Note: the PDK is modified. The flow below ran on ASAP7 with modified .lib files, in which the cells' delays, pin capacitances and power were randomly rescaled. The results are therefore not those of the original ASAP7. The other PDK files (.lef, .gds, wire RC) are unchanged.

File: src/rtl/result_quantizer_if.sv
// ---------------------------------------------------------------------------
// result_quantizer_if
// Accumulator result stream into result_quantizer.
//   acc_in    : signed accumulator result (ACC_W bits)
//   acc_valid : acc_in valid
//   acc_ready : quantizer accepts acc_in this cycle
// Modports: master = upstream datapath, slave = quantizer.
// ---------------------------------------------------------------------------
interface result_quantizer_if #(
  parameter int ACC_W = 20
);
  logic signed [ACC_W-1:0] acc_in;
  logic                    acc_valid;
  logic                    acc_ready;

  modport master (output acc_in, output acc_valid, input acc_ready);
  modport slave  (input  acc_in, input  acc_valid, output acc_ready);
endinterface

File: src/rtl/result_quantizer.sv
// ---------------------------------------------------------------------------
// result_quantizer
// Requantizes signed accumulator results to unsigned 8-bit bytes, packs them
// into 16-byte lines held in two ping-pong buffers, and streams each frame to
// the output store as one unbroken byte-per-cycle StartOut/ResultOut burst.
//
// Ports:
//   clock, reset_n          : clock, async active-low reset
//   frame_start             : 1-cycle pulse, latches frame_lines and shift
//   frame_lines [LINES_W]   : number of 16-byte lines in the frame
//   shift [4]               : arithmetic right shift for requantization
//   acc (slave modport)     : acc_in / acc_valid / acc_ready stream
//   StartOut, ResultOut[8]  : to store StartIn / ResultIn
//   busy                    : frame in progress
//   frame_done              : 1-cycle pulse at frame end
//   underrun                : sticky until next frame_start; frame aborted
//
// Build option: define QUANT_ROUND_EN for round-half-up requantization;
// otherwise a plain truncating arithmetic shift is used.
// ---------------------------------------------------------------------------
module result_quantizer #(
  parameter int ACC_W   = 20,
  parameter int LINES_W = 12
) (
  input  logic               clock,
  input  logic               reset_n,
  input  logic               frame_start,
  input  logic [LINES_W-1:0] frame_lines,
  input  logic [3:0]         shift,
  result_quantizer_if.slave  acc,
  output logic               StartOut,
  output logic [7:0]         ResultOut,
  output logic               busy,
  output logic               frame_done,
  output logic               underrun
);
  localparam logic [1:0] S_IDLE   = 2'd0;
  localparam logic [1:0] S_FILL   = 2'd1;
  localparam logic [1:0] S_STREAM = 2'd2;
  localparam logic [1:0] S_FINISH = 2'd3;

  logic [1:0]           r_state;
  logic [LINES_W-1:0]   r_lines;
  logic [3:0]           r_shift;
  logic [LINES_W+3:0]   r_acc_cnt;    // results accepted this frame
  logic [4:0]           r_wr_cnt;     // [4] = fill buffer, [3:0] = byte slot
  logic [1:0]           r_full;
  logic                 r_q_vld;
  logic [7:0]           r_q_byte;
  logic                 r_rd_sel;
  logic [3:0]           r_rd_idx;     // 0 means "at a line boundary"
  logic [LINES_W-1:0]   r_out_lines;
  logic [1:0][15:0][7:0] r_buf;

  // ---- requantize ----------------------------------------------------------
  // Computed one bit wider than the accumulator so the rounding add cannot wrap.
  logic signed [ACC_W:0] w_ext, w_sum, w_shr;
  logic [7:0]            w_qbyte;

  assign w_ext = {acc.acc_in[ACC_W-1], acc.acc_in};
`ifdef QUANT_ROUND_EN
  logic signed [ACC_W:0] w_rnd;
  assign w_rnd = (r_shift == 4'd0) ? '0 : ((ACC_W+1)'(1) << (r_shift - 4'd1));
  assign w_sum = w_ext + w_rnd;
`else
  assign w_sum = w_ext;
`endif
  assign w_shr   = w_sum >>> r_shift;
  assign w_qbyte = w_shr[ACC_W]         ? 8'h00 :
                   (|w_shr[ACC_W-1:8])  ? 8'hFF : w_shr[7:0];

  // ---- accept --------------------------------------------------------------
  // Target buffer follows the accept count's line parity. A buffer whose last
  // byte is being emitted this cycle may take a new result: the write lands a
  // cycle later, after the read. Without this, sustained input underruns.
  logic w_tgt, w_drain_last, w_ready, w_accept;
  assign w_tgt        = r_acc_cnt[4];
  assign w_drain_last = (r_state == S_STREAM) && (r_rd_idx == 4'hF);
  assign w_ready      = ((r_state == S_FILL) || (r_state == S_STREAM)) &&
                        (r_acc_cnt < {r_lines, 4'b0000}) &&
                        (!r_full[w_tgt] || (w_drain_last && (r_rd_sel == w_tgt)));
  assign w_accept     = w_ready && acc.acc_valid;
  assign acc.acc_ready = w_ready;

  // Line storage carries no reset: occupancy is tracked by r_full.
  always_ff @(posedge clock) begin
    if (r_q_vld) r_buf[r_wr_cnt[4]][r_wr_cnt[3:0]] <= r_q_byte;
  end

  always_ff @(posedge clock or negedge reset_n) begin
    if (!reset_n) begin
      r_state     <= S_IDLE;
      r_lines     <= '0;
      r_shift     <= '0;
      r_acc_cnt   <= '0;
      r_wr_cnt    <= '0;
      r_full      <= '0;
      r_q_vld     <= 1'b0;
      r_q_byte    <= '0;
      r_rd_sel    <= 1'b0;
      r_rd_idx    <= '0;
      r_out_lines <= '0;
      StartOut    <= 1'b0;
      ResultOut   <= '0;
      busy        <= 1'b0;
      frame_done  <= 1'b0;
      underrun    <= 1'b0;
    end else begin
      frame_done <= 1'b0;
      r_q_vld    <= w_accept;
      r_q_byte   <= w_qbyte;
      if (w_accept) r_acc_cnt <= r_acc_cnt + 1'b1;

      // Write side: buffer full on its 16th byte, then filling toggles.
      if (r_q_vld) begin
        r_wr_cnt <= r_wr_cnt + 5'd1;
        if (r_wr_cnt[3:0] == 4'hF) r_full[r_wr_cnt[4]] <= 1'b1;
      end

      case (r_state)
        S_IDLE: begin
          if (frame_start) begin
            underrun <= 1'b0;
            if (frame_lines == '0) begin
              frame_done <= 1'b1;
            end else begin
              r_state     <= S_FILL;
              busy        <= 1'b1;
              r_lines     <= frame_lines;
              r_shift     <= shift;
              r_acc_cnt   <= '0;
              r_wr_cnt    <= '0;
              r_full      <= '0;
              r_q_vld     <= 1'b0;
              r_rd_sel    <= 1'b0;
              r_rd_idx    <= '0;
              r_out_lines <= '0;
            end
          end
        end
        S_FILL: begin
          if (r_full[0]) begin
            StartOut  <= 1'b1;
            ResultOut <= r_buf[0][0];
            r_rd_idx  <= 4'd1;
            r_state   <= S_STREAM;
          end
        end
        S_STREAM: begin
          if (r_rd_idx != 4'd0) begin
            ResultOut <= r_buf[r_rd_sel][r_rd_idx];
            r_rd_idx  <= r_rd_idx + 4'd1;
            if (r_rd_idx == 4'hF) begin
              r_full[r_rd_sel] <= 1'b0;
              r_rd_sel         <= ~r_rd_sel;
              r_out_lines      <= r_out_lines + 1'b1;
            end
          end else if (r_out_lines == r_lines) begin
            StartOut  <= 1'b0;
            ResultOut <= '0;
            r_state   <= S_FINISH;
          end else if (r_full[r_rd_sel]) begin
            ResultOut <= r_buf[r_rd_sel][0];
            r_rd_idx  <= 4'd1;
          end else begin
            // Store rewinds its address on any StartOut gap: abort the frame.
            StartOut  <= 1'b0;
            ResultOut <= '0;
            underrun  <= 1'b1;
            r_state   <= S_FINISH;
          end
        end
        default: begin
          frame_done <= 1'b1;
          busy       <= 1'b0;
          r_state    <= S_IDLE;
        end
      endcase
    end
  end
endmodule

File: src/flat_wrapper.sv
// flat-port wrapper written by rule: the top's interface ports become plain ports
module result_quantizer_flat 
#(
  parameter int ACC_W   = 20,
  parameter int LINES_W = 12
)
  (clock, reset_n, frame_start, frame_lines, shift, StartOut, ResultOut, busy, frame_done, underrun, acc_acc_in, acc_acc_valid, acc_acc_ready);
  result_quantizer_if #(.ACC_W(ACC_W)) acc_i ();
  input  logic clock;
  input  logic reset_n;
  input  logic frame_start;
  input  logic [LINES_W-1:0] frame_lines;
  input  logic [3:0] shift;
  output logic StartOut;
  output logic [7:0] ResultOut;
  output logic busy;
  output logic frame_done;
  output logic underrun;
  input wire logic [$bits(acc_i.acc_in)-1:0] acc_acc_in;
  input wire logic [$bits(acc_i.acc_valid)-1:0] acc_acc_valid;
  output wire logic [$bits(acc_i.acc_ready)-1:0] acc_acc_ready;
  assign acc_i.acc_in = acc_acc_in;
  assign acc_i.acc_valid = acc_acc_valid;
  assign acc_acc_ready = acc_i.acc_ready;
  result_quantizer #(.ACC_W(ACC_W), .LINES_W(LINES_W)) u_core (.clock(clock), .reset_n(reset_n), .frame_start(frame_start), .frame_lines(frame_lines), .shift(shift), .acc(acc_i), .StartOut(StartOut), .ResultOut(ResultOut), .busy(busy), .frame_done(frame_done), .underrun(underrun));
endmodule
File: config.mk
export PLATFORM = asap7
export DESIGN_NAME = result_quantizer_flat
export DESIGN_NICKNAME = d
export VERILOG_FILES = /design/src/rtl/result_quantizer_if.sv /design/src/rtl/result_quantizer.sv /design/src/flat_wrapper.sv
export SDC_FILE = /design/constraint.sdc
export NUM_CORES = 1
export LEC_CHECK = 0
export ABC_CLOCK_PERIOD_IN_PS = 330
export BUFFER_PORTS_ARGS = -buffer_cell BUFx2_ASAP7_75t_R
export CAP_MARGIN = 10
export CORE_AREA = 1.5 1.5 28.6 28.8
export CORNER = TC
export CTS_CLUSTER_SIZE = 40
export DETAILED_ROUTE_END_ITERATION = 7
export DIE_AREA = 0 0 30.1 30.3
export PLACE_DENSITY = 0.53
export SKIP_LAST_GASP = 1
export SLEW_MARGIN = 20
export SYNTH_ARGS = -nofsm -noshare
export SYNTH_HDL_FRONTEND = slang
export SYNTH_SLANG_ARGS = --single-unit
export TC_NLDM_LIB_FILES = /design/modified/asap7sc7p5t_AO_RVT_TT_nldm_211120.lib /design/modified/asap7sc7p5t_INVBUF_RVT_TT_nldm_220122.lib /design/modified/asap7sc7p5t_OA_RVT_TT_nldm_211120.lib /design/modified/asap7sc7p5t_SIMPLE_RVT_TT_nldm_211120.lib /design/modified/asap7sc7p5t_SEQ_RVT_TT_nldm_220123.lib
File: constraint.sdc
# times in ps, capacitances in fF
create_clock -name clock -period 330 [get_ports clock]
set_input_delay 66 -clock clock [delete_from_list [all_inputs] [get_ports clock]]
set_output_delay 66 -clock clock [all_outputs]
set_load 2 [all_outputs]
File: asap7_excerpts/config.mk
# Excerpt of asap7/config.mk
# The design's config.mk overrides what is set with ?=.
export DONT_USE_CELLS          = *x1p*_ASAP7* *xp*_ASAP7*
export DONT_USE_CELLS          += SDF* ICG*
export IO_PLACER_H             ?= M4
export IO_PLACER_V             ?= M5
export PLACE_DENSITY ?= 0.60
export MIN_ROUTING_LAYER       ?= M2
export MIN_CLK_ROUTING_LAYER   ?= M4
export MAX_ROUTING_LAYER       ?= M7
File: asap7_excerpts/tech.lef
# Excerpt of asap7/lef/asap7_tech_1x_201209.lef
LAYER M2
  TYPE ROUTING ;
  DIRECTION HORIZONTAL ;
  WIDTH 0.018 ;
  PITCH 0.045 0.036 ;
END M2
LAYER M3
  TYPE ROUTING ;
  DIRECTION VERTICAL ;
  PITCH 0.036 ;
  WIDTH 0.018 ;
END M3
LAYER M4
  TYPE ROUTING ;
  DIRECTION HORIZONTAL ;
  PITCH 0.048 ;
  WIDTH 0.024 ;
END M4
LAYER M5
  TYPE ROUTING ;
  DIRECTION VERTICAL ;
  PITCH 0.048 ;
  WIDTH 0.024 ;
END M5
LAYER M6
  TYPE ROUTING ;
  DIRECTION HORIZONTAL ;
  PITCH 0.064 ;
  WIDTH 0.032 ;
END M6
LAYER M7
  TYPE ROUTING ;
  DIRECTION VERTICAL ;
  PITCH 0.064 ;
  WIDTH 0.032 ;
  TYPE ROUTING ;
  DIRECTION VERTICAL ;
END M7
# Excerpt of asap7/lef/asap7sc7p5t_28_R_1x_220121a.lef
SITE asap7sc7p5t
  CLASS CORE ;
  SIZE 0.054 BY 0.270 ;
END asap7sc7p5t
File: asap7_excerpts/setRC.tcl
# Excerpt of asap7/setRC.tcl
# Resistance in kohm and capacitance in fF, per um of wire. Final timing uses extracted values instead.
set_layer_rc -layer M2 -resistance 4.62311E-02 -capacitance 1.84542E-01
set_layer_rc -layer M3 -resistance 3.63251E-02 -capacitance 1.53955E-01
set_layer_rc -layer M4 -resistance 2.03083E-02 -capacitance 1.89434E-01
set_layer_rc -layer M5 -resistance 1.93005E-02 -capacitance 1.71593E-01
set_layer_rc -layer M6 -resistance 1.18619E-02 -capacitance 1.76146E-01
set_layer_rc -layer M7 -resistance 1.25311E-02 -capacitance 1.47030E-01
set_wire_rc -signal -resistance 3.23151E-02 -capacitance 1.73323E-01
set_wire_rc -clock -resistance 5.13971E-02 -capacitance 1.44549E-01
File: asap7_excerpts/modified/cells.lib
/* modified .lib: these are not the original PDK's values */
/* An excerpt, not the whole library; the values are the modified ones that the flow read. It holds,
   for a selection of cell families, the type with the most instances after synthesis of run 1. Some
   cells of the worst setup path after synthesis of run 1 are included. Delay tables are given for
   some arcs of that path, cut to the rows and columns near its slews and loads. Of an arc's
   conditions, only those that set its delay on the path are kept. Further tables are examples, with
   their first few index points only. All files have the units and conditions of the first.
   Everything else is left out. */
/* /design/modified/asap7sc7p5t_AO_RVT_TT_nldm_211120.lib (modified) */
library (asap7sc7p5t_AO_RVT_TT_nldm_211120) {
  delay_model : table_lookup;
  capacitive_load_unit (1,ff);
  leakage_power_unit : "1pW";
  time_unit : "1ps";
  voltage_unit : "1V";
  input_threshold_pct_fall : 50;
  input_threshold_pct_rise : 50;
  nom_voltage : 0.7;
  output_threshold_pct_fall : 50;
  output_threshold_pct_rise : 50;
  slew_lower_threshold_pct_fall : 10;
  slew_lower_threshold_pct_rise : 10;
  slew_upper_threshold_pct_fall : 90;
  slew_upper_threshold_pct_rise : 90;
  lu_table_template (delay_template_7x7_x1) {
    variable_1 : input_net_transition;
    variable_2 : total_output_net_capacitance;
  }
  cell (AO21x1_ASAP7_75t_R) {
    area : 0.08748;
    leakage_power () {
      value : 134.68;
    }
    pin (Y) {
      direction : output;
      function : "(A1 * A2) + (B)";
      timing () {
        related_pin : "A1";
        timing_sense : positive_unate;
        timing_type : combinational;
        cell_rise (delay_template_7x7_x1) {
          index_1 ("5, 10, 20");
          index_2 ("0.72, 1.44");
          values ( \
            "12.9579, 15.5013", \
            "13.819, 16.361", \
            "15.4005, 17.9453" \
          );
        }
      }
    }
    pin (A1) {
      direction : input;
      capacitance : 0.589387;
    }
    pin (A2) {
      direction : input;
      capacitance : 0.604221;
    }
    pin (B) {
      direction : input;
      capacitance : 0.604981;
    }
  }
}
/* /design/modified/asap7sc7p5t_INVBUF_RVT_TT_nldm_220122.lib (modified) */
library (asap7sc7p5t_INVBUF_RVT_TT_nldm_211120) {
  lu_table_template (delay_template_7x7_x1) {
    variable_1 : input_net_transition;
    variable_2 : total_output_net_capacitance;
  }
  cell (BUFx2_ASAP7_75t_R) {
    area : 0.0729;
    leakage_power () {
      value : 270.123;
    }
    pin (Y) {
      direction : output;
      function : "A";
    }
    pin (A) {
      direction : input;
      capacitance : 0.42208;
    }
  }
  cell (BUFx6f_ASAP7_75t_R) {
    area : 0.1458;
    pin (Y) {
      direction : output;
      function : "A";
      timing () {
        related_pin : "A";
        timing_sense : positive_unate;
        timing_type : combinational;
        cell_fall (delay_template_7x7_x1) {
          index_1 ("20, 40");
          index_2 ("2.88, 5.76, 11.52");
          values ( \
            "19.1344, 21.131, 24.522", \
            "24.5463, 26.6421, 30.1509" \
          );
        }
      }
    }
    pin (A) {
      direction : input;
      capacitance : 0.950267;
    }
  }
  cell (INVx1_ASAP7_75t_R) {
    area : 0.04374;
    leakage_power () {
      value : 97.2017;
    }
    pin (Y) {
      direction : output;
      function : "!A";
      timing () {
        related_pin : "A";
        timing_sense : negative_unate;
        timing_type : combinational;
        cell_rise (delay_template_7x7_x1) {
          index_1 ("5, 10, 20");
          index_2 ("0.72, 1.44");
          values ( \
            "5.45665, 7.77459", \
            "6.87249, 9.17656", \
            "9.15863, 12.0622" \
          );
        }
      }
    }
    pin (A) {
      direction : input;
      capacitance : 0.675722;
    }
  }
}
/* /design/modified/asap7sc7p5t_OA_RVT_TT_nldm_211120.lib (modified) */
library (asap7sc7p5t_OA_RVT_TT_nldm_211120) {
  lu_table_template (delay_template_7x7_x1) {
    variable_1 : input_net_transition;
    variable_2 : total_output_net_capacitance;
  }
  power_lut_template (power_template_7x7_x1) {
    variable_1 : input_transition_time;
    variable_2 : total_output_net_capacitance;
  }
  cell (OA21x2_ASAP7_75t_R) {
    area : 0.10206;
    leakage_power () {
      value : 282.737;
    }
    pin (Y) {
      direction : output;
      function : "(A1 * B) + (A2 * B)";
      internal_power () {
        related_pin : "B";
        when : "(!A1 * A2)";
        rise_power (power_template_7x7_x1) {
          index_1 ("5, 10");
          index_2 ("1.44, 2.88, 5.76");
          values ( \
            "0.166483, 0.174528, 0.182691", \
            "0.162934, 0.170736, 0.179108" \
          );
        }
      }
    }
    pin (A1) {
      direction : input;
      capacitance : 0.582418;
    }
    pin (A2) {
      direction : input;
      capacitance : 0.614136;
    }
    pin (B) {
      direction : input;
      capacitance : 0.601287;
    }
  }
  cell (OAI21x1_ASAP7_75t_R) {
    area : 0.11664;
    pin (Y) {
      direction : output;
      function : "(!A1 * !A2) + (!B)";
      timing () {
        related_pin : "B";
        timing_sense : negative_unate;
        timing_type : combinational;
        when : "(!A1 * A2)";
        cell_rise (delay_template_7x7_x1) {
          index_1 ("10, 20");
          index_2 ("0.72, 1.44, 2.88");
          values ( \
            "7.14638, 8.67185, 11.4127", \
            "9.45678, 11.5399, 14.935" \
          );
        }
      }
    }
    pin (A1) {
      direction : input;
      capacitance : 1.16802;
    }
    pin (A2) {
      direction : input;
      capacitance : 1.00012;
    }
    pin (B) {
      direction : input;
      capacitance : 1.31322;
    }
  }
}
/* /design/modified/asap7sc7p5t_SIMPLE_RVT_TT_nldm_211120.lib (modified) */
library (asap7sc7p5t_SIMPLE_RVT_TT_nldm_211120) {
  lu_table_template (delay_template_7x7_x1) {
    variable_1 : input_net_transition;
    variable_2 : total_output_net_capacitance;
  }
  power_lut_template (power_template_7x7_x1) {
    variable_1 : input_transition_time;
    variable_2 : total_output_net_capacitance;
  }
  cell (AND2x2_ASAP7_75t_R) {
    area : 0.08748;
    leakage_power () {
      value : 250.143;
    }
    pin (Y) {
      direction : output;
      function : "(A * B)";
      timing () {
        related_pin : "A";
        timing_sense : positive_unate;
        timing_type : combinational;
        cell_rise (delay_template_7x7_x1) {
          index_1 ("5, 10, 20");
          index_2 ("1.44, 2.88, 5.76");
          values ( \
            "11.9692, 14.1763, 18.0109", \
            "12.7153, 14.9157, 18.7651", \
            "14.1372, 16.3339, 20.1735" \
          );
        }
      }
    }
    pin (A) {
      direction : input;
      capacitance : 0.526825;
    }
    pin (B) {
      direction : input;
      capacitance : 0.573691;
    }
  }
  cell (MAJx2_ASAP7_75t_R) {
    area : 0.13122;
    leakage_power () {
      value : 312.659;
    }
    pin (Y) {
      direction : output;
      function : "(A * B) + (A * C) + (B * C)";
      timing () {
        related_pin : "A";
        timing_sense : positive_unate;
        timing_type : combinational;
        cell_rise (delay_template_7x7_x1) {
          index_1 ("5, 10, 20");
          index_2 ("1.44, 2.88, 5.76");
          values ( \
            "16.791, 19.7705, 24.8295", \
            "17.934, 20.9076, 25.9663", \
            "20.4403, 23.4023, 28.4604" \
          );
        }
      }
    }
    pin (A) {
      direction : input;
      capacitance : 0.53188;
    }
    pin (B) {
      direction : input;
      capacitance : 1.00366;
    }
    pin (C) {
      direction : input;
      capacitance : 0.853519;
    }
  }
  cell (NAND2x1_ASAP7_75t_R) {
    area : 0.08748;
    leakage_power () {
      value : 134.116;
    }
    pin (Y) {
      direction : output;
      function : "(!A) + (!B)";
      timing () {
        related_pin : "A";
        timing_sense : negative_unate;
        timing_type : combinational;
        cell_rise (delay_template_7x7_x1) {
          index_1 ("5, 10");
          index_2 ("0.72, 1.44");
          values ( \
            "5.29232, 6.80406", \
            "6.16717, 7.72854" \
          );
        }
      }
      internal_power () {
        related_pin : "B";
        rise_power (power_template_7x7_x1) {
          index_1 ("5, 10, 20");
          index_2 ("0.72, 1.44, 2.88");
          values ( \
            "0.20359, 0.211688, 0.218248", \
            "0.19558, 0.201926, 0.209265", \
            "0.187657, 0.192485, 0.199798" \
          );
        }
      }
    }
    pin (A) {
      direction : input;
      capacitance : 1.0793;
    }
    pin (B) {
      direction : input;
      capacitance : 1.07946;
    }
  }
  cell (NOR2x1_ASAP7_75t_R) {
    area : 0.08748;
    leakage_power () {
      value : 109.144;
    }
    pin (Y) {
      direction : output;
      function : "(!A * !B)";
      timing () {
        related_pin : "A";
        timing_sense : negative_unate;
        timing_type : combinational;
        cell_rise (delay_template_7x7_x1) {
          index_1 ("5, 10");
          index_2 ("0.72, 1.44, 2.88");
          values ( \
            "6.64724, 8.65669, 12.6153", \
            "7.72415, 9.74946, 13.7287" \
          );
        }
      }
    }
    pin (A) {
      direction : input;
      capacitance : 1.01137;
    }
    pin (B) {
      direction : input;
      capacitance : 1.02735;
    }
  }
  cell (OR3x1_ASAP7_75t_R) {
    area : 0.08748;
    leakage_power () {
      value : 125.459;
    }
    pin (Y) {
      direction : output;
      function : "(A) + (B) + (C)";
    }
    pin (A) {
      direction : input;
      capacitance : 0.485037;
    }
    pin (B) {
      direction : input;
      capacitance : 0.453511;
    }
    pin (C) {
      direction : input;
      capacitance : 0.453745;
    }
  }
  cell (OR4x1_ASAP7_75t_R) {
    area : 0.10206;
    pin (Y) {
      direction : output;
      function : "(A) + (B) + (C) + (D)";
      timing () {
        related_pin : "D";
        timing_sense : positive_unate;
        timing_type : combinational;
        cell_fall (delay_template_7x7_x1) {
          index_1 ("10, 20, 40");
          index_2 ("1.44, 2.88, 5.76");
          values ( \
            "38.8208, 44.9569, 55.2355", \
            "40.5741, 46.7095, 56.9817", \
            "43.7364, 49.8407, 60.1097" \
          );
        }
      }
    }
    pin (A) {
      direction : input;
      capacitance : 0.488864;
    }
    pin (B) {
      direction : input;
      capacitance : 0.452521;
    }
    pin (C) {
      direction : input;
      capacitance : 0.449177;
    }
    pin (D) {
      direction : input;
      capacitance : 0.46513;
    }
  }
  cell (TIEHIx1_ASAP7_75t_R) {
    area : 0.04374;
    leakage_power () {
      value : 1.63968;
    }
    pin (H) {
      direction : output;
      function : "1";
    }
  }
  cell (XNOR2x2_ASAP7_75t_R) {
    area : 0.16038;
    leakage_power () {
      value : 482.535;
    }
    pin (Y) {
      direction : output;
      function : "(A * B) + (!A * !B)";
      timing () {
        related_pin : "A";
        timing_sense : positive_unate;
        timing_type : combinational;
        when : "B";
        cell_rise (delay_template_7x7_x1) {
          index_1 ("5, 10, 20");
          index_2 ("1.44, 2.88, 5.76");
          values ( \
            "20.3331, 23.7646, 29.6576", \
            "21.4052, 24.8363, 30.7304", \
            "23.4927, 26.9123, 32.7846" \
          );
        }
      }
    }
    pin (A) {
      direction : input;
      capacitance : 0.865663;
    }
    pin (B) {
      direction : input;
      capacitance : 0.83691;
    }
  }
}
/* /design/modified/asap7sc7p5t_SEQ_RVT_TT_nldm_220123.lib (modified) */
library (asap7sc7p5t_SEQ_RVT_TT_nldm_220123) {
  lu_table_template (delay_template_7x7) {
    variable_1 : input_net_transition;
    variable_2 : total_output_net_capacitance;
  }
  power_lut_template (passive_power_template_7x1) {
    variable_1 : input_transition_time;
  }
  cell (DFFASRHQNx1_ASAP7_75t_R) {
    area : 0.37908;
    pin (QN) {
      direction : output;
      function : "IQN";
      timing () {
        related_pin : "CLK";
        timing_sense : non_unate;
        timing_type : rising_edge;
        cell_fall (delay_template_7x7) {
          index_1 ("5, 10");
          index_2 ("0.72, 1.44");
          values ( \
            "44.992, 49.9944", \
            "46.4639, 51.4778" \
          );
        }
      }
    }
    pin (CLK) {
      direction : input;
      capacitance : 0.425867;
    }
    pin (D) {
      direction : input;
      capacitance : 0.516745;
    }
    pin (RESETN) {
      direction : input;
      capacitance : 0.680607;
    }
    pin (SETN) {
      direction : input;
      capacitance : 0.993094;
    }
    ff (IQN,IQNN) {
      clear : "!SETN";
      clocked_on : "CLK";
      next_state : "!D";
      preset : "!RESETN";
    }
  }
  cell (DFFHQNx1_ASAP7_75t_R) {
    area : 0.2916;
    leakage_power () {
      value : 546.774;
    }
    pin (QN) {
      direction : output;
      function : "IQN";
    }
    pin (CLK) {
      direction : input;
      capacitance : 0.436757;
      internal_power () {
        when : "(!D * !QN)";
        fall_power (passive_power_template_7x1) {
          index_1 ("5, 10");
          values ( \
            "0.872232, 0.867016" \
          );
        }
      }
    }
    pin (D) {
      direction : input;
      capacitance : 0.514116;
    }
    ff (IQN,IQNN) {
      clocked_on : "CLK";
      next_state : "!D";
    }
  }
}
(results with the modified .lib)
The excerpt's cells in the synthesized netlist of run 1
{ "synth_cells_by_type": {"columns": ["cell", "count", "area_um2"], "rows": [
  ["NAND2x1", 375, 32.805],
  ["OA21x2", 298, 30.414],
  ["DFFHQNx1", 256, 74.650],
  ["INVx1", 173, 7.567],
  ["AO21x1", 160, 13.997],
  ["BUFx2", 152, 11.081],
  ["DFFASRHQNx1", 79, 29.947],
  ["AND2x2", 74, 6.474],
  ["OR3x1", 45, 3.937],
  ["NOR2x1", 25, 2.187],
  ["OR4x1", 23, 2.347],
  ["OAI21x1", 20, 2.333],
  ["XNOR2x2", 13, 2.085],
  ["BUFx6f", 1, 0.146],
  ["MAJx2", 1, 0.131],
  ["TIEHIx1", 1, 0.044],
  ["other types (24)", 281, 34.176],
  ["total", 1977, 254.319]
]} }

Cell delays on the worst setup path before layout of run 1
No wires, ideal clock.
{ "synth_path_start": {"path_kind": "register to register", "launch_clock_arrival_ps": 0.0} }
{ "synth_path_arcs": {"columns": ["cell", "arc", "edge_in_out", "input_transition_ps", "load_cap_fF", "arc_delay_ps"], "rows": [
  ["DFFASRHQNx1", "CLK->QN", "rise->fall", 0.0, 0.95, 45.1],
  ["BUFx6f", "A->Y", "fall->fall", 20.0, 6.44, 21.5],
  ["OR3x1", "C->Y", "fall->fall", 10.9, 2.48, 34.6],
  ["OR3x1", "C->Y", "fall->fall", 22.1, 2.51, 36.8],
  ["OR3x1", "C->Y", "fall->fall", 22.4, 2.35, 36.2],
  ["OR3x1", "C->Y", "fall->fall", 21.5, 3.53, 40.3],
  ["OR4x1", "D->Y", "fall->fall", 28.5, 1.47, 42.1],
  ["OR3x1", "C->Y", "fall->fall", 18.2, 1.31, 31.4],
  ["OAI21x1", "B->Y", "fall->rise", 14.9, 0.52, 7.8]
]} }
{ "synth_path_end": {"arrival_time_ps": 295.7, "t_required_ps": 307.8, "slack_ps": 12.0} }

(results with the modified .lib)
==> results.sh, run 1 <==
export IMPL_status="finished, violations left"
export IMPL_violations="setup timing"
export IMPL_viasPerCell=7.77
export IMPL_r2r_start="u_core.r_rd_idx[0]"
export IMPL_maxSlewViolCount=0
export IMPL_cp_startpoint="u_core.r_lines[11]"
export IMPL_numCtsBuffers=23
export IMPL_synth_seq_cells=335
export IMPL_min_delay_start="frame_lines[4]"
export IMPL_holdBufCountCts=0
export IMPL_synthCells=1977
export IMPL_ys_flop_type="DFFHQNx1"
export IMPL_core_area_um2=730
export IMPL_leakage_nw=449
export IMPL_cts_root_buffer="BUFx8"
export IMPL_endpoint_kind="output pin"
export IMPL_ys_async_sr_fraction_pct=23.6
export IMPL_htreeDepth=1
export IMPL_critPathKind="flip-flop to output pin"
export IMPL_finalHoldViolCount=0
export IMPL_routed_wl_um=6260
export IMPL_first_pass_iters=4
export IMPL_fmax_mhz=2830
export IMPL_fin_ws_ps=-23.2
export IMPL_busiest_layer="M2"
export IMPL_row_count=100
export IMPL_dp_hpwl_um=4220
export IMPL_drive_above_1_share_pct=34.2
export IMPL_grt_use_m4_pct=1.58
export IMPL_synth_top_area_share_pct=29.4
export IMPL_cp_required_ps=264
export IMPL_slew_headroom_pct=50.1
export IMPL_grt_pass1_wl_um=9300
export IMPL_setup_violations_final=1
export IMPL_cts_buffer_depth=3
export IMPL_drc=0
export IMPL_cts_sinks=335
export IMPL_port_buffer_count=52
export IMPL_drt_iter0_drc=477
export IMPL_use_m3_pct=16.1
export IMPL_die_area_um2=912
export IMPL_final_antenna_net_count=0
export IMPL_syn_cell_area_um2=254
export IMPL_post_route_period_util_pct=107
export IMPL_num_antenna_cells=0
export IMPL_synth_area_leaders="DFFHQNx1, NAND2x1, OA21x2"
export IMPL_skew_ps=7.18
export IMPL_first_global_vias=15500
export IMPL_worst_slew_pin_transition_ps=160
export IMPL_die_w_um=30.1
export IMPL_syn_area_per_cell_um2=0.129
export IMPL_start_kind="flip-flop"
export IMPL_grt_setup_unrepaired="yes"
export IMPL_ioPinCount=53
export IMPL_die_y_um=30.3
export IMPL_clock_latency_ps=79
export IMPL_final_common_cell="NAND2x1"
export IMPL_ir_drop_mv=7.85
export IMPL_power_density_nw_per_um2=23800
export IMPL_finalPower_mw=6.53
export IMPL_layout_common_cells="NAND2x1, OA21x2, DFFHQNx1"
export IMPL_hp_class="primary input to flip-flop"
export IMPL_grt_overflow=0
export IMPL_r2r_setup_slack_ps=9
export IMPL_yosysWarnings=1
export IMPL_cts_tree="done"
export IMPL_fin_crit_ps=353
export IMPL_critPathMaxFanout=2
export IMPL_synth_cell_type_count=40
export IMPL_post_route_util_pct=37.5
export IMPL_num_vias=18000
export IMPL_clkTransAtPathRegs_ps=14
export IMPL_ys_seq_area_share_pct=41.1
export IMPL_arrival_ps=287
export IMPL_grt_usage_pct=7.99
export IMPL_gp_congestion=0.581
export IMPL_grt_max_degree=80
export IMPL_post_drt_wl_per_cell_um=2.71
export IMPL_fillCellCount=3546
export IMPL_area_growth_pct=7.74
export IMPL_layout_nets=2085
export IMPL_maxCapViolCount=0
export IMPL_start_util_pct=34.8
export IMPL_grtUsagem2_pct=20.4
export IMPL_yosys_area_top_type="DFFHQNx1"
-- state kept, by name, indices dropped and copies added (netlist names), 4 cells and up --
| signal | count |
|---|---|
| u_core.r_lines | 12 |
| u_core.r_shift | 4 |
| u_core.r_rd_idx | 4 |
| u_core.r_buf | 256 |
| u_core.ResultOut | 8 |
| u_core.r_acc_cnt | 16 |
| u_core.r_wr_cnt | 5 |
| u_core.r_out_lines | 12 |
| u_core.r_q_byte | 8 |
-- area by class of cell --
class / instances / area (um2) / share of cell area [%]
tap: 251 / 7.32 / 2.67
timing repair buffer: 122 / 11.0 / 4.01
multi-input combinational: 1311 / 131 / 47.6
clock buffer: 35 / 9.19 / 3.35
inverter: 173 / 7.58 / 2.77
sequential: 335 / 105 / 38.2
clock inverter: 6 / 0.379 / 0.138
tie: 79 / 3.46 / 1.26
-- synth_stat cells, types with 3 or more instances --
library cell,number
AND2x2,74
AND3x1,42
AND4x1,10
AO21x1,160
AO221x1,6
AO22x1,5
AO31x2,3
AO32x1,3
AO33x2,3
AOI21x1,15
AOI221x1,9
AOI22x1,11
BUFx2,152
BUFx3,3
DFFASRHQNx1,79
DFFHQNx1,256
INVx1,173
NAND2x1,375
NAND3x1,4
NOR2x1,25
NOR3x1,4
OA211x2,123
OA21x2,298
OA222x2,3
OAI21x1,20
OR2x2,8
OR3x1,45
OR4x1,23
OR5x1,7
XNOR2x2,13
XOR2x2,11
-- stage by stage --
stage               instances  setup TNS [ps]  setup slack (ps)  area (um2)  hold slack (ps)
floorplan                2055               0              12.0         258             46.4
global placement         2260               0              18.1         263             49.9
detailed placement       2260               0              18.3         263             50.6
CTS                      2307           -31.8             -31.8         274             2.29
global route             2312           -35.4             -35.4         274             1.39
finish                   2312           -23.2             -23.2         274             5.45
-- routing by layer --
metal | routed length, um | vias to the layer above
M1 | - | 6735
M2 | 2700 | 10300
M3 | 3010 | 846
M4 | 463 | 69
M5 | 83 | 2
M6 | 0 | 2
M7 | 0 | -
-- what timing repair did --
item / in CTS / in global routing
setup buffers: 6 / 5
hold endpoints to repair: 0 / 0
pin swaps: 3 / 4
resized for setup: 1 / 0
setup endpoints to repair: 1 / 1
-- path summary, 6_finish.rpt --
check / endpoint / cells after the start
worst max-delay path: acc_acc_ready / 6
worst min-delay path: u_core.r_lines[4] / 2
worst max register to register: u_core.ResultOut[1] / 9
worst min register to register: u_core.busy / 1
max in group asynchronous: u_core.r_wr_cnt[2] / 2
min in group asynchronous: u_core.r_lines[7] / 2
-- critical path: stages (launching register included) --
cell         delay, ps
DFFASRHQNx1         55
XOR2x2              28
OR4x1               37
OR5x1               42
AOI21x1             16
NOR3x1              10
BUFx3               19
-- report_power, final --
group	leakage, nW	internal (mW)	switching (mW)	total, mW
logic	257	1.33	1.05	2.38
registers	163	2.67	0.276	2.95
clock network	28.8	0.792	0.415	1.21
total	449	4.80	1.74	6.53
-- logic make-up after synthesis --
| family | synth area share (%) |
|---|---|
| other cells | 0.0172 |
| buf+inv | 7.54 |
| xor+xnor | 1.51 |
| compound gates | 27.9 |
| fa+ha+maj | 0.0516 |
| simple gates | 21.8 |
| flops | 41.1 |
Power figures use the tool's default switching activity.
==> inputs of run 2 (changes only) <==
--- a/config.mk
+++ b/config.mk
@@ -8,12 +8,12 @@
 export ABC_CLOCK_PERIOD_IN_PS = 330
 export BUFFER_PORTS_ARGS = -buffer_cell BUFx2_ASAP7_75t_R
 export CAP_MARGIN = 10
-export CORE_AREA = 1.5 1.5 28.6 28.8
+export CORE_AREA = 1.5 1.5 23.2 23.4
 export CORNER = TC
 export CTS_CLUSTER_SIZE = 40
 export DETAILED_ROUTE_END_ITERATION = 7
-export DIE_AREA = 0 0 30.1 30.3
-export PLACE_DENSITY = 0.53
+export DIE_AREA = 0 0 24.7 24.9
+export PLACE_DENSITY = 0.75
 export SKIP_LAST_GASP = 1
 export SLEW_MARGIN = 20
 export SYNTH_ARGS = -nofsm -noshare
(results with the modified .lib)
==> results.sh, run 2 (synthesized netlist as in run 1, its figures left out) <==
export IMPL_status="finished, violations left"
export IMPL_violations="setup timing"
export IMPL_ir_drop_mv=9.64
export IMPL_final_common_cell="NAND2x1"
export IMPL_fin_ws_ps=-23.5
export IMPL_multi_input_area_um2=131
export IMPL_wl_m3_um=2680
export IMPL_arrival_ps=287
export IMPL_num_antenna_cells=0
export IMPL_finalHoldViolCount=0
export IMPL_power_density_nw_per_um2=23600
export IMPL_layout_nets=2086
export IMPL_grt_setup_unrepaired="yes"
export IMPL_post_route_util_pct=57.7
export IMPL_drc=0
export IMPL_viasPerCell=8.07
export IMPL_skew_ps=8.09
export IMPL_final_antenna_net_count=0
export IMPL_hp_class="primary input to flip-flop"
export IMPL_die_y_um=24.9
export IMPL_row_count=80
export IMPL_area_growth_pct=6.17
export IMPL_cts_root_buffer="BUFx8"
export IMPL_start_kind="flip-flop"
export IMPL_first_pass_iters=4
export IMPL_ioPinCount=53
export IMPL_numCtsBuffers=22
export IMPL_critPathMaxFanout=2
export IMPL_p_sw_mw=1.68
export IMPL_layout_common_cells="NAND2x1, OA21x2, DFFHQNx1"
export IMPL_gp_congestion=0.604
export IMPL_fillCellCount=2398
export IMPL_pwr_share_seq_pct=46.1
export IMPL_combinationalPowerShare_pct=37.0
export IMPL_grt_pass1_wl_um=8500
export IMPL_setup_violations_final=1
export IMPL_fin_crit_ps=353
export IMPL_die_w_um=24.7
export IMPL_dp_cells=2172
export IMPL_clock_latency_ps=79
export IMPL_clkTransAtPathRegs_ps=14
export IMPL_routed_wl_um=5490
export IMPL_wl_m2_um=2100
export IMPL_grt_overflow=0
export IMPL_cts_tree="done"
export IMPL_largest_reg_flops=256
export IMPL_power_frac_clock_pct=16.9
export IMPL_die_area_um2=615
export IMPL_first_global_vias=15900
export IMPL_num_vias=17900
export IMPL_core_area_um2=468
export IMPL_drive_above_1_share_pct=34.2
export IMPL_grt_max_degree=64
export IMPL_endpoint_kind="output pin"
export IMPL_start_util_pct=54.4
export IMPL_drt_iter0_drc=409
export IMPL_preCtsSetupSlack_ps=27.2
export IMPL_holdBufCountCts=0
export IMPL_htreeDepth=1
export IMPL_grt_usage_pct=10.5
export IMPL_slew_headroom_pct=54.1
export IMPL_cts_buffer_depth=3
export IMPL_post_drt_wl_per_cell_um=2.47
export IMPL_final_cells=2221
export IMPL_r2r_setup_slack_ps=12
export IMPL_port_buffer_count=52
export IMPL_dp_hpwl_um=3750
export IMPL_internal_power_mw=4.69
export IMPL_cts_sinks=335
export IMPL_worst_slew_pin_transition_ps=147
export IMPL_maxSlewViolCount=0
export IMPL_fmax_mhz=2830
export IMPL_critPathKind="flip-flop to output pin"
export IMPL_dr_wl_m4_um=626
export IMPL_maxCapViolCount=0
export IMPL_post_route_period_util_pct=107
export IMPL_leakage_nw=444
export IMPL_cp_required_ps=264
export IMPL_area_sequential_um2=105
export IMPL_switching_share_pct=26.4
[run 2: critical path: stages (launching register included)]
cell,delay [ps]
DFFASRHQNx1,50
OR4x1,41
OR3x1,30
OA22x2,28
OR3x1,32
NOR3x1,10
BUFx3,18
[run 2: per-stage QoR]
stage               hold WS [ps]  power, mW  TNS, ps  area (um2)
CTS                         3.54       6.37    -26.0         270
global placement            49.1       5.30        0         261
global route                1.50       6.52    -30.9         270
finish                      6.25       6.38    -23.5         270
detailed placement          50.2       5.32        0         261
floorplan                   46.4       5.04        0         258
[run 2: path summary, 6_finish.rpt]
path / startpoint / end / cells after the start
max in group asynchronous: reset_n / u_core.r_wr_cnt[3] / 2
min in group asynchronous: reset_n / u_core.r_acc_cnt[9] / 1
min: frame_lines[4] / u_core.r_lines[4] / 2
min reg2reg: u_core.underrun / u_core.underrun / 1
max: u_core.r_rd_idx[0] / acc_acc_ready / 6
max reg2reg: u_core.r_rd_idx[0] / u_core.ResultOut[1] / 9
[run 2: repair_timing]
action | in CTS | in global routing
hold endpoints to repair | 0 | 0
gates resized for setup | 1 | 0
setup buffers | 7 | 3
endpoints found under the setup margin | 1 | 1
pin swaps | 8 | 1
[run 2: cell type report]
class | instances | area share, %
Clock inverter | 6 | 0.135
Multi-Input combinational cell | 1311 | 48.3
Tie cell | 79 | 1.28
Inverter | 173 | 2.81
Sequential cell | 335 | 38.7
Clock buffer | 33 | 2.98
Tap cell | 160 | 1.73
Timing Repair Buffer | 124 | 4.00
[run 2: per-layer routing]
| layer | GRT usage, % | vias up | share of wire [%] |
|---|---|---|---|
| M1 | - | 6736 | - |
| M2 | 25.8 | 10000 | 38 |
| M3 | 21.5 | 1088 | 49 |
| M4 | 2.40 | 77 | 11 |
| M5 | 1.20 | 4 | 1.5 |
| M6 | 0 | 0 | 0.073 |
| M7 | 0 | - | 0 |
[run 2: power by group through the flow]
stage,registers [mW],logic (mW),clock network (mW)
2_1_floorplan,2.94,2.10,0
3_3_place_gp,2.99,2.31,0
3_5_place_dp,2.99,2.33,0
4_1_cts,2.94,2.35,1.08
5_1_grt,2.96,2.45,1.11
6_report,2.94,2.36,1.08
